<file path="config.mk">
export PLATFORM = asap7
export DESIGN_NAME = mem_port_arbiter
export DESIGN_NICKNAME = d
export VERILOG_FILES = /design/src/rtl/mem_arb_pkg.sv /design/src/rtl/mem_arb_fairness.sv /design/src/rtl/mem_port_arbiter.sv
export SDC_FILE = /design/constraint.sdc
export NUM_CORES = 1
export LEC_CHECK = 0
export ABC_AREA = 1
export BUFFER_PORTS_ARGS = -buffer_cell BUFx2_ASAP7_75t_R
export CORE_UTILIZATION = 40
export CORNER = BC
export CTS_CLUSTER_DIAMETER = 15
export DETAILED_ROUTE_END_ITERATION = 10
export PLACE_DENSITY = 0.92
export SLEW_MARGIN = 10
export SYNTH_ARGS = -nofsm -noshare
export SYNTH_HDL_FRONTEND = slang
export SYNTH_SLANG_ARGS = --single-unit
</file>
<file path="constraint.sdc">
# times in ps, capacitances in fF
create_clock -name clk -period 260 [get_ports clk]
set_input_delay 26 -clock clk [delete_from_list [all_inputs] [get_ports clk]]
set_output_delay 26 -clock clk [all_outputs]
set_load 0.5 [all_outputs]
</file>
<file path="src/rtl/mem_arb_pkg.sv">
// Shared types and constants for the IF/DM memory port arbiter.
package mem_arb_pkg;

  typedef enum logic [1:0] {
    OWN_NONE = 2'd0,
    OWN_IF   = 2'd1,
    OWN_DM   = 2'd2
  } mem_owner_t;

  localparam logic [31:0] NOP_WORD = 32'h0000_0013;
  localparam int          STREAK_W = 4;

endpackage

</file>
<file path="src/rtl/mem_arb_fairness.sv">
// Priority decision for the shared RAM port: DM wins unless it has starved IF
// for MAX_DM_STREAK consecutive grants, in which case IF gets one cycle.
module mem_arb_fairness
  import mem_arb_pkg::*;
#(
  parameter int MAX_DM_STREAK = 4
) (
  input  logic clk,
  input  logic rst,
  input  logic if_req,
  input  logic dm_req,
  output logic if_win,
  output logic dm_win
);

  logic [STREAK_W-1:0] r_streak;
  logic                w_if_turn;

  assign w_if_turn = if_req && (r_streak == STREAK_W'(MAX_DM_STREAK));

  // Grants are forced low while reset is held, independent of requests.
  assign dm_win = rst && dm_req && !w_if_turn;
  assign if_win = rst && if_req && !dm_win;

  always_ff @(posedge clk or negedge rst) begin
    if (!rst) begin
      r_streak <= '0;
    end else if (dm_win && if_req) begin
      if (r_streak != '1) begin
        r_streak <= r_streak + STREAK_W'(1);
      end
    end else if (if_win || !if_req) begin
      r_streak <= '0;
    end
  end

endmodule

</file>
<file path="src/rtl/mem_port_arbiter.sv">
// Shares one single-port, 1-cycle-latency RAM between instruction fetch and
// the data-memory stage; responses are steered back by the registered owner.
module mem_port_arbiter
  import mem_arb_pkg::*;
#(
  parameter int ADDR_W        = 32,
  parameter int DATA_W        = 32,
  parameter int MAX_DM_STREAK = 4
) (
  input  logic                clk,
  input  logic                rst,
  input  logic                if_req,
  input  logic [ADDR_W-1:0]   if_addr,
  output logic                if_gnt,
  output logic                if_rsp_valid,
  output logic [DATA_W-1:0]   if_rsp_data,
  input  logic                dm_req,
  input  logic [ADDR_W-1:0]   dm_addr,
  input  logic                dm_wr_en,
  input  logic [DATA_W-1:0]   dm_wr_data,
  input  logic [DATA_W/8-1:0] dm_byte_en,
  output logic                dm_gnt,
  output logic                dm_rsp_valid,
  output logic [DATA_W-1:0]   dm_rsp_data,
  output logic [ADDR_W-1:0]   mem_addr,
  output logic                mem_wr_en,
  output logic [DATA_W-1:0]   mem_wr_data,
  output logic [DATA_W/8-1:0] mem_byte_en,
  input  logic [DATA_W-1:0]   mem_rd_data
);

  logic              w_if_win;
  logic              w_dm_win;
  logic [ADDR_W-1:0] r_last_addr;
  mem_owner_t        r_owner;
  logic              r_was_store;

  mem_arb_fairness #(
    .MAX_DM_STREAK (MAX_DM_STREAK)
  ) u_fairness (
    .clk    (clk),
    .rst    (rst),
    .if_req (if_req),
    .dm_req (dm_req),
    .if_win (w_if_win),
    .dm_win (w_dm_win)
  );

  assign if_gnt = w_if_win;
  assign dm_gnt = w_dm_win;

  // Idle cycles park the address on the last granted value to avoid RAM toggling.
  always_comb begin
    mem_addr    = r_last_addr;
    mem_wr_en   = 1'b0;
    mem_wr_data = '0;
    mem_byte_en = '0;
    if (w_dm_win) begin
      mem_addr    = dm_addr;
      mem_wr_en   = dm_wr_en;
      mem_wr_data = dm_wr_data;
      mem_byte_en = dm_byte_en;
    end else if (w_if_win) begin
      mem_addr    = if_addr;
      mem_byte_en = '1;
    end
  end

  always_ff @(posedge clk or negedge rst) begin
    if (!rst) begin
      r_last_addr <= '0;
      r_owner     <= OWN_NONE;
      r_was_store <= 1'b0;
    end else if (w_dm_win) begin
      r_last_addr <= dm_addr;
      r_owner     <= OWN_DM;
      r_was_store <= dm_wr_en;
    end else if (w_if_win) begin
      r_last_addr <= if_addr;
      r_owner     <= OWN_IF;
      r_was_store <= 1'b0;
    end else begin
      r_owner     <= OWN_NONE;
      r_was_store <= 1'b0;
    end
  end

  assign if_rsp_valid = (r_owner == OWN_IF);
  assign dm_rsp_valid = (r_owner == OWN_DM);
  assign if_rsp_data  = if_rsp_valid ? mem_rd_data : '0;
  assign dm_rsp_data  = (dm_rsp_valid && !r_was_store) ? mem_rd_data : '0;

endmodule
</file>
Yosys cells after proc, flatten, opt, wreduce, memory -nomap -nowiden

Index checks and enable logic that the tools add are counted.

Register bits after elaboration: 39
Input bits: 137
Output and inout bits: 137
Logic and storage cells: 37

Add/sub/neg operators: 1
Equality and inequality tests: 5
Muxes and demuxes: 13
Reductions and logical operators: 14

Operators with widths:

| cell                | count |
|---|---|
| $mux 32             | 5 |
| $mux 4              | 5 |
| $logic_and 1x1->1   | 7 |
| $add 4x1->4 const B | 1 |
| $eq 4x3->1 const B  | 1 |
| $logic_not 1->1     | 4 |
| $ne 4x4->1 const B  | 1 |
| $eq 2x1->1 const B  | 1 |
| $eq 2x2->1 const B  | 1 |
| $mux 1              | 2 |
| $mux 2              | 1 |
| $ne 2x2->1 const B  | 1 |
| $reduce_and 2->1    | 1 |
| $reduce_bool 2->1   | 1 |
| $logic_or 1x1->1    | 1 |

Longest topological paths before layout

Gate-level depths: netlist of the first run.

Depth in word-level cells: 9
Mapped depth: 7
Gate-level depth less buffers: 6

Modules after synthesis

Synthesis of the first run repeated with hierarchy kept, for this count alone.

Cells, all modules: 403
Area total of the unflattened synthesis: 47.195 µm²

By module, submodules not included:

| module           | times used | cells each | area each (µm²) | seq. area each (µm²) |
|---|---|---|---|---|
| mem_port_arbiter | 1          | 370        | 42.836          | 13.268 |
| mem_arb_fairness | 1          | 33         | 4.359           | 1.516 |

Least setup slack after synthesis of the first run

OpenSTA, ideal clock, no wires.

Path type: reg2out
From: reg u_fairness.r_streak[2]
To: out mem_addr[29]
Arrival: 168.4 ps
Data required time: 234.0 ps
Slack: 65.6 ps
Cell stages (with the launch flop): 8
Buffers on the path: 1
Cells stage by stage: DFFASRHQNx1 > INVx1 > NAND3x1 > OAI21x1 > INVx3 > BUFx4f > AND2x2 > AO21x1

Cells in the longest elaborated chain, start to end: 8

RTL lines:

| item                   | line                   | RTL |
|---|---|---|
| start, declared        | mem_arb_fairness.sv:16 | `logic [STREAK_W-1:0] r_streak;` |
| start signal, assigned | mem_arb_fairness.sv:30 | `r_streak <= r_streak + STREAK_W'(1);` |
| $eq 4x3->1 (*)         | mem_arb_fairness.sv:19 | `assign w_if_turn = if_req && (r_streak == STREAK_W'(MAX_DM_STREAK));` |
| $logic_and 1x1->1 (*)  | mem_arb_fairness.sv:19 |  |
| $logic_not 1->1 (*)    | mem_arb_fairness.sv:22 | `assign dm_win = rst && dm_req && !w_if_turn;` |
| $logic_and 1x1->1 (*)  | mem_arb_fairness.sv:22 |  |
| $logic_not 1->1        | mem_arb_fairness.sv:23 | `assign if_win = rst && if_req && !dm_win;` |
| $logic_and 1x1->1      | mem_arb_fairness.sv:23 |  |
| $mux 32                | mem_port_arbiter.sv:63 | `end else if (w_if_win) begin` |
| $mux 32 (*)            | mem_port_arbiter.sv:58 | `if (w_dm_win) begin` |
| end, declared          | mem_port_arbiter.sv:25 | `output logic [ADDR_W-1:0] mem_addr,` |

Every way passes the cells marked *; elsewhere a longest branch is shown, timed or not.

Worst setup path after layout of the first run

From: reg u_fairness.r_streak[1]
To: out mem_byte_en[2]

Cells in the longest elaborated chain, start to end: 8

RTL lines:

| item                  | line                   | RTL |
|---|---|---|
| $eq 4x3->1 (*)        | mem_arb_fairness.sv:19 |  |
| $logic_and 1x1->1 (*) | mem_arb_fairness.sv:19 |  |
| $logic_not 1->1 (*)   | mem_arb_fairness.sv:22 |  |
| $logic_and 1x1->1 (*) | mem_arb_fairness.sv:22 |  |
| $logic_not 1->1       | mem_arb_fairness.sv:23 |  |
| $logic_and 1x1->1     | mem_arb_fairness.sv:23 |  |
| $mux 4                | mem_port_arbiter.sv:63 |  |
| $mux 4 (*)            | mem_port_arbiter.sv:58 |  |
| end, declared         | mem_port_arbiter.sv:28 | `output logic [DATA_W/8-1:0] mem_byte_en,` |

Marks and branches as above.

==> metrics, run 1 <==
DPL Wire Length about 1.2 mm; relative slew slack 77.9%; RSZ-0062 raised after global routing true; synth top area cells DFFASRHQNx1 37%, AND2x2 15%, AO21x1 15%; M4 Routed Length 207 µm; chip width between 10 and 15 µm; global-route wire length before repair 2.14 mm; die height 12.0 µm; total power 0.000615 W; Area Growth Syn to Fin 58.9%; status finished, final reports clean; dominant synthesized flop cell DFFASRHQNx1; Reg2Reg Setup Slack 76 ps; DRC Markers 0; post-synthesis async set-or-reset flop share 100%; critical path required time 234 ps; hold_ws around 5.3 ps; fin crit share 97.3%; Critical Path Fanout Max 35; num ports between 200 and 300; area of the core around 97 µm²; Clock Sinks 39; Arr. time, crit path 227 ps; H-tree depth 2; Synth Cell Area 40.4 µm²; crit path time final 253 ps; Total GRT Usage 11.2%; DR vias/cell about 6; fin cells 709; post-synth cell types 19; top-area cell type share of the netlist area 36.6%; Max Clk Rate 3950 MHz; Detail Route Antenna Nets 0; Synth top cells by count 71 x AND2x2, 69 x AO21x1, 64 x AND3x1; Rows 36; DR WL/cell 1.96 µm; M3 WL 610 µm; number of global-route vias before repair approximately 4400; Reg clk slew, reported paths between 20 and 30 ps; Initial Util around two fifths; die area 145 µm²; cts bufs inserted 5; Hold Path Stages 3; worst hold endpoint r_last_addr[4]; Finished Core Util 66.1%; final net count 773; final WL 1.39 mm; Remaining Overflow, GRT 0; YS warnings 1; VDD IR-drop max approximately 4.1 mV; Critical R2R Capture u_fairness.r_streak[0]; share of layout cells above drive strength 1 around 58%; worst slew pin tran 70.7 ps; Yosys top cell by area DFFASRHQNx1; Inst Count DP slightly below 700; Max-Cap Viols 0; Fin. Hold Viols 0; CTS tree built; post-route design area 64.2 µm²; worst reg2reg path depth 7; skew final 3.45 ps; top-count cell post-synth AND2x2; register area share after synthesis 36.6%; Syn Area/Cell 0.122 µm²; Routed M2 length 439 µm; PwrDens roughly 9600 nW/µm²; critical path launch point type register; # diodes 0; Crit. End Element output pin; Max Slew Vio Count 0; DRT iter0 DRCs 90; largest net degree at the start of global routing 55; leakage power total ~37 nW; Routability Congestion 0.606; HP Class in -> reg; Max Root-Sink Buffers 2; min-delay src dm_addr[4]; WS Path Type reg -> out; Port Buffers 273; RR Startpoint u_fairness.r_streak[1]; Yosys reg bits 39; DR pass1 iterations 4; Placed Instance Area 62.9 µm²; clock latency on the worst-skew pair 40 ps; # setup viols final 0; root buffer cell BUFx2; Synth Instances approximately 330; via count 4378
## worst max path at each step
stage | slack [ps] | startpoint | endpoint
2_1_floorplan | 66 | u_fairness.r_streak[2] | mem_addr[29]
3_3_place_gp | 42 | u_fairness.r_streak[2] | mem_addr[14]
3_5_place_dp | 38 | u_fairness.r_streak[2] | mem_addr[15]
4_1_cts | 6 | u_fairness.r_streak[1] | mem_byte_en[1]
5_1_grt | -2 | u_fairness.r_streak[2] | mem_byte_en[1]
6_report | 7 | u_fairness.r_streak[1] | mem_byte_en[2]
## sequential cells by signal (all words and copies together), names as in the netlist
register	cells
r_owner	2
r_last_addr	32
r_was_store	1
u_fairness.r_streak	4
## cell families after synthesis
group	count (synthesis)	share of synthesized area [%]
AOI/OAI and AO/OA	74	16.5
buffers and inverters	37	6.79
DFF	39	36.6
other	1	0.108
and+or+nand+nor	181	39.9
## timing repair
action                     CTS  global route
hold buffers                 2             0
hold endpoints to repair    14             0
setup buffers                3             0
resized for setup            4             1
setup endpoints to repair   50            23
cloned                       0             0
## power by group
group          switching (W)  total [W]  internal, W
Sequential         0.0000131   0.000217     0.000203
Combinational       0.000110   0.000260     0.000150
Clock              0.0000814   0.000139    0.0000577
## through the flow
step	setup TNS (ps)	setup slack, ps
floorplan	0	65.6
global placement	0	42.4
detailed placement	0	37.7
CTS	0	5.94
global route	-5.59	-2.01
finish	0	7.08
## cell type report
type	count	area [µm²]
Fill cell	537	33.0
Multi-Input combinational cell	255	22.9
Timing Repair Buffer	289	21.5
Sequential cell	39	14.8
Tap cell	72	2.10
Tie cell	39	1.71
Clock buffer	6	0.598
Inverter	7	0.394
Clock inverter	2	0.175
## layout by cell type, fill, tap and decap left out, types with 5 or more instances in the layout
master / synthesis / routed
AND2x2: 71 / 70
AND3x1: 64 / 64
AO21x1: 69 / 69
BUFx2: 25 / 280
BUFx3: 1 / 9
DFFASRHQNx1: 39 / 39
INVx1: 5 / 5
NAND2x1: 5 / 5
NOR2x1: 35 / 35
TIEHIx1: 1 / 39
## critical path, stage by stage, from the launching register on
cell	delay (ps)
DFFASRHQNx1	49
AND2x4	20
INVx3	7
OAI21x1	13
BUFx5	33
AND2x2	28
AO21x1	18
BUFx2	14
## per-layer routing
metal,up-vias,share of wire (%),GRT usage [%]
M1,1670,-,-
M2,2104,32,22.0
M3,439,44,20.4
M4,165,15,6.73
M5,0,9.6,6.12
M6,0,0,0
M7,-,0,0
Note: power is estimated with default switching activity, not from simulation.
==> inputs of run 2 (changes only) <==
--- a/config.mk
+++ b/config.mk
@@ -7,11 +7,11 @@
 export LEC_CHECK = 0
 export ABC_AREA = 1
 export BUFFER_PORTS_ARGS = -buffer_cell BUFx2_ASAP7_75t_R
-export CORE_UTILIZATION = 40
+export CORE_UTILIZATION = 41
 export CORNER = BC
 export CTS_CLUSTER_DIAMETER = 15
 export DETAILED_ROUTE_END_ITERATION = 10
-export PLACE_DENSITY = 0.92
+export PLACE_DENSITY = 0.94
 export SLEW_MARGIN = 10
 export SYNTH_ARGS = -nofsm -noshare
 export SYNTH_HDL_FRONTEND = slang
==> run 2 against run 1 <==
  * Worst hold slack gained 2.1 ps
  * Cell count increased by 0.28%
  * Sequential share of layout area fell by 0.073 points
  * Critical path depth grew 1
  * Register-to-register slack lost 11 ps
  * Global-route usage up 0.61 points
  * Sequential power is essentially flat
  * First-iteration DRC count fell by 17%
  * Maximum frequency rose by 0.22%
  * Largest power group unchanged
  * Via count rose by 0.64%
  * Count of clock-buffer cells in the layout rose by 1
  * Non-clock buffer count unchanged
==> metrics, run 2 (synthesized netlist as in run 1, its figures left out) <==
Most flops, register r_last_addr; VDD IR-drop max about 3.7 mV; global-route wire length before repair 2.12 mm; crit path time final ~250 ps; DR vias/cell 6.20; commonest cells after routing, fill and taps aside 281 x BUFx2, 71 x AND2x2, 69 x AO21x1, 64 x AND3x1; chip width 11.9 µm; Fin. Hold Viols 0; relative slew slack about 77%; Clock Sinks 39; Int Pwr roughly 0.00042 W; # diodes 0; Max Slew Vio Count 0; Gate power share 42.3%; biggest regs r_last_addr x32, u_fairness.r_streak x4, r_owner x2; slowest stage cell, crit path DFFASRHQNx1; Max Clk Rate 3960 MHz; Rows 36; Port Buffers 273; Crit. End Element output pin; RR Startpoint u_fairness.r_streak[2]; fin crit share 97.1%; PwrDens 9630 nW/µm²; final WL 1.45 mm; Routability Congestion 0.628; critical path launch point type register; Reg clk slew, reported paths between 20 and 30 ps; Psw 0.000202 W; RSZ-0062 raised after global routing false; Detail Route Antenna Nets 0; Cell Chain, Critical Path INVx1, NAND3x1, OAI21x1, BUFx6f, BUFx10, AND2x2, AO21x1, BUFx2; share of layout cells above drive strength 1 58.5%; DR WL/cell 2.04 µm; Initial Util 42.0%; CTS tree built; hold_ws 7.39 ps; final net count 775; skew final approximately 3.5 ps; # setup viols final 0; DPL Wire Length around 1.2 mm; via count 4406; status finished, final reports clean; worst reg2reg path depth 8; clock network power share 22.8%; DRT iter0 DRCs 75; Hold Path Stages 3; worst slew pin tran 74.2 ps; Finished Core Util 67.0%; number of global-route vias before repair between 4000 and 5000; leakage power total 37.2 nW; cts bufs inserted 5; Remaining Overflow, GRT 0; largest net degree at the start of global routing 51; Max-Cap Viols 0; Inst Count DP 695; DR pass1 iterations 4; critical path required time 234 ps; root buffer cell BUFx2; Critical Path Fanout Max 18; Filler Cells Inserted 540; min-delay src dm_addr[2]; num ports 274; worst hold endpoint r_last_addr[2]; switch share 32.7%; area of the core 96.1 µm²; die height 11.9 µm; Max Root-Sink Buffers 2; WS Path Type reg -> out; Seq pwr share 34.8%; CP peak stage delay roughly 55 ps; max reg flops 32; die area roughly 140 µm²; DRC Markers 0; Reg2Reg Setup Slack 64 ps; HP Class in -> reg; commonest non-fill, non-tap cell in the layout BUFx2; clock latency on the worst-skew pair 39 ps; H-tree depth 2; Critical R2R Capture u_fairness.r_streak[0]; Area Growth Syn to Fin 59.4%; fin cells 711; Arr. time, crit path 226 ps; Total GRT Usage 11.8%
run 2: stage by stage:
step	cell area, µm²	TNS [ps]	worst slack, ps	total power, W
floorplan	42.0	0	65.6	0.000359
global placement	62.7	0	36.6	0.000474
detailed placement	62.7	0	33.2	0.000478
CTS	63.8	-0.628	-0.628	0.000617
global route	64.4	0	0.410	0.000640
finish	64.4	0	7.62	0.000620
run 2: final cells by class:
cell class              instances  area [µm²]  share of cell area [%]
repair inverters                2       0.146                   0.227
flip-flops and latches         39        14.8                    23.0
tie cells                      39        1.71                    2.65
clock buffers                   7       0.714                    1.11
repair buffers                289        21.6                    33.6
inverters                       7       0.394                   0.612
well taps                      72        2.10                    3.26
clock inverters                 1      0.0875                   0.136
multi-input cells             255        22.8                    35.4
run 2: what timing repair did:
action                                  in CTS  in global routing
resized for setup                            7                  3
hold endpoints to repair                    10                  0
setup buffers                                0                  2
cloned                                       0                  3
pin swaps                                    0                  1
endpoints found under the setup margin      56                 56
hold buffers                                 3                  0
run 2: power by group through the flow:
stage                     Combinational, W  Sequential [W]  Clock (W)
final                             0.000262        0.000216   0.000142
after detailed placement          0.000257        0.000221          0
after floorplan                   0.000139        0.000220          0
after CTS                         0.000260        0.000216   0.000141
after global routing              0.000275        0.000217   0.000148
after global placement            0.000253        0.000221          0
run 2: worst max path at each step:
stage                           start               to  slack, ps  cells after the start
2_1_floorplan  u_fairness.r_streak[2]     mem_addr[29]         66                      7
3_3_place_gp   u_fairness.r_streak[2]  mem_wr_data[31]         37                      7
3_5_place_dp   u_fairness.r_streak[2]   mem_wr_data[4]         33                      7
4_1_cts        u_fairness.r_streak[2]     mem_addr[16]       -0.6                      7
5_1_grt        u_fairness.r_streak[2]   mem_byte_en[3]        0.4                      8
6_report       u_fairness.r_streak[2]   mem_byte_en[2]          8                      8
run 2: metal layers:
| layer | up-vias | global-route usage [%] | wire, µm |
|---|---|---|---|
| M1 | 1674 | - | - |
| M4 | 185 | 5.93 | 205 |
| M6 | 0 | 0 | 0 |
| M2 | 2126 | 22.3 | 421 |
| M7 | - | 0 | 0 |
| M5 | 0 | 6.08 | 152 |
| M3 | 421 | 23.6 | 669 |
run 2: worst max-delay path: cells and delay by family, from the launching register on:
family                 cells  cell delay [ps]
AO/OA/AOI/OAI              2               28
buffers and inverters      4               66
flip-flops                 1               55
AND/OR/NAND/NOR            2               37
==> inputs of run 3 (changes only) <==
--- a/config.mk
+++ b/config.mk
@@ -11,6 +11,7 @@
 export CORNER = BC
 export CTS_CLUSTER_DIAMETER = 15
 export DETAILED_ROUTE_END_ITERATION = 10
+export GPL_TIMING_DRIVEN = 0
 export PLACE_DENSITY = 0.94
 export SLEW_MARGIN = 10
 export SYNTH_ARGS = -nofsm -noshare
==> run 3 against run 2 <==
  * Highest routed layer unchanged
  * Sequential cell count unchanged
  * Count of clock-buffer cells in the layout unchanged
  * Clock power fell by 4%
  * Via count increased by 4.7%
  * Sequential power barely moved
  * Maximum frequency is 2.6% higher
  * Combinational power increased by 2%
  * Largest power group unchanged
  * Non-clock buffer count rose by 22
  * Sequential share of layout area decreased by 0.38 points
  * Clock skew rose by 0.44 ps
  * Core utilization increased by 1.1 points
  * Cell count up 2.8%
==> metrics, run 3 (synthesized netlist as in run 1, its figures left out) <==
Initial Util 42.0%; Fin. Hold Viols 0; leakage power total 37.8 nW; chip width 11.9 µm; clock network power share 22.2%; Reg2Reg Setup Slack 77 ps; Filler Cells Inserted 541; commonest cells after routing, fill and taps aside 307 x BUFx2, 71 x AND2x2, 69 x AO21x1, 64 x AND3x1; number of global-route vias before repair 4578; Arr. time, crit path approximately 220 ps; VDD IR-drop max between 3 and 4 mV; cts bufs inserted 5; DR WL/cell 2.03 µm; final net count 795; DR pass1 iterations 4; hold_ws 7.21 ps; global-route wire length before repair around 2.2 mm; Max Clk Rate 4060 MHz; Detail Route Antenna Nets 0; fin crit share roughly 95%; CP endpoint mem_addr[25]; HP Class in -> reg; worst reg2reg path depth 8; # diodes 0; DRT iter0 DRCs 49; max reg flops 32; relative slew slack ~65%; via count around 4600; Port Buffers 273; die area 142 µm²; RSZ-0062 raised after global routing false; crit path time final 246 ps; Critical R2R Capture u_fairness.r_streak[0]; critical path launch point type register; Critical Path Fanout Max 10; Remaining Overflow, GRT 0; num ports 274; # setup viols final 0; critical path required time around 230 ps; switch share roughly a third; Setup Slack @ Placement -6.97 ps; Total GRT Usage 12.2%; Area Growth Syn to Fin 62.1%; Max-Cap Viols 0; Most flops, register r_last_addr; Crit. Startpoint u_fairness.r_streak[2]; status finished, final reports clean; Int Pwr 0.000416 W; skew final 3.94 ps; H-tree depth 2; DRC Markers 0; area of the core 96.1 µm²; Routed M2 length ~420 µm; clock latency on the worst-skew pair 39 ps; Psw about 0.00020 W; PwrDens ~9500 nW/µm²; Setup WS post-layout 13.9 ps; Rows 36; Max Root-Sink Buffers 2; worst slew pin tran 114 ps; setup TNS 0 ps; M3 WL 644 µm; Seq pwr share 34.8%; root buffer cell BUFx2; DPL Wire Length 1.23 mm; largest net degree at the start of global routing 33; commonest non-fill, non-tap cell in the layout BUFx2; CTS tree built; RR Startpoint u_fairness.r_streak[1]; Hold Path Stages 3; DR vias/cell 6.31; Clock Sinks 39; die height 11.9 µm; Gate power share 43.0%; Routability Congestion 0.603; M4 Routed Length approximately 240 µm; WS Path Type reg -> out; biggest regs r_last_addr x32, u_fairness.r_streak x4, r_owner x2; share of layout cells above drive strength 1 59.8%; final WL about 1.5 mm; Reg clk slew, reported paths 28 ps; Crit. End Element output pin; Max Slew Vio Count 0
[run 3: critical path, stage by stage, from the launching register on]
cell and delay [ps]:
DFFASRHQNx1 49, INVx1 18, NAND3x1 10, OAI21x1 17, INVx3 14, BUFx4f 19, AND2x2 18, AO21x1 18
BUFx2 15
[run 3: timing repair]
item | in CTS | in global routing
setup buffers | 4 | 0
resized for setup | 1 | 0
setup endpoints to repair | 65 | 0
hold buffers | 4 | 0
hold endpoints to repair | 33 | 0
[run 3: worst min path at each step]
stage                      from              end  slack [ps]
CTS                  dm_addr[6]   r_last_addr[6]           7
global route        dm_addr[23]  r_last_addr[23]           5
floorplan                   rst   r_last_addr[0]           9
global placement       dm_wr_en      r_was_store          41
finish              dm_addr[23]  r_last_addr[23]           7
detailed placement     dm_wr_en      r_was_store          41
[run 3: per-stage QoR]
stage / total power, W / instances / util [%] / instance area [µm²]
6_report: 0.000619 / 731 / 68.1 / 65.4
5_1_grt: 0.000641 / 731 / 68.1 / 65.4
4_1_cts: 0.000622 / 731 / 68.1 / 65.4
3_5_place_dp: 0.000484 / 715 / 66.7 / 64.0
3_3_place_gp: 0.000480 / 715 / 66.7 / 64.0
2_1_floorplan: 0.000359 / 370 / - / 42.0
[run 3: power by group through the flow]
stage / combinational [W] / clock [W] / sequential (W)
floorplan: 0.000139 / 0 / 0.000220
global placement: 0.000259 / 0 / 0.000221
detailed placement: 0.000262 / 0 / 0.000222
CTS: 0.000267 / 0.000139 / 0.000216
global route: 0.000279 / 0.000145 / 0.000217
finish: 0.000266 / 0.000137 / 0.000216
[run 3: area by class of cell]
type	instances	area [µm²]	area share, %
tie cells	39	1.71	2.61
plain buffers	30	2.38	3.63
multi-input cells	255	22.8	34.8
repair buffers	281	20.6	31.4
clock inverters	1	0.0875	0.134
inverters	7	0.365	0.557
flip-flops and latches	39	14.8	22.6
clock buffers	7	0.671	1.02
well taps	72	2.10	3.21
[run 3: metal layers]
metal	share of wire (%)	GRT usage, %
M2	28	22.7
M3	43	23.9
M4	16	6.16
M5	12	7.52
M6	0	0
M7	0	0
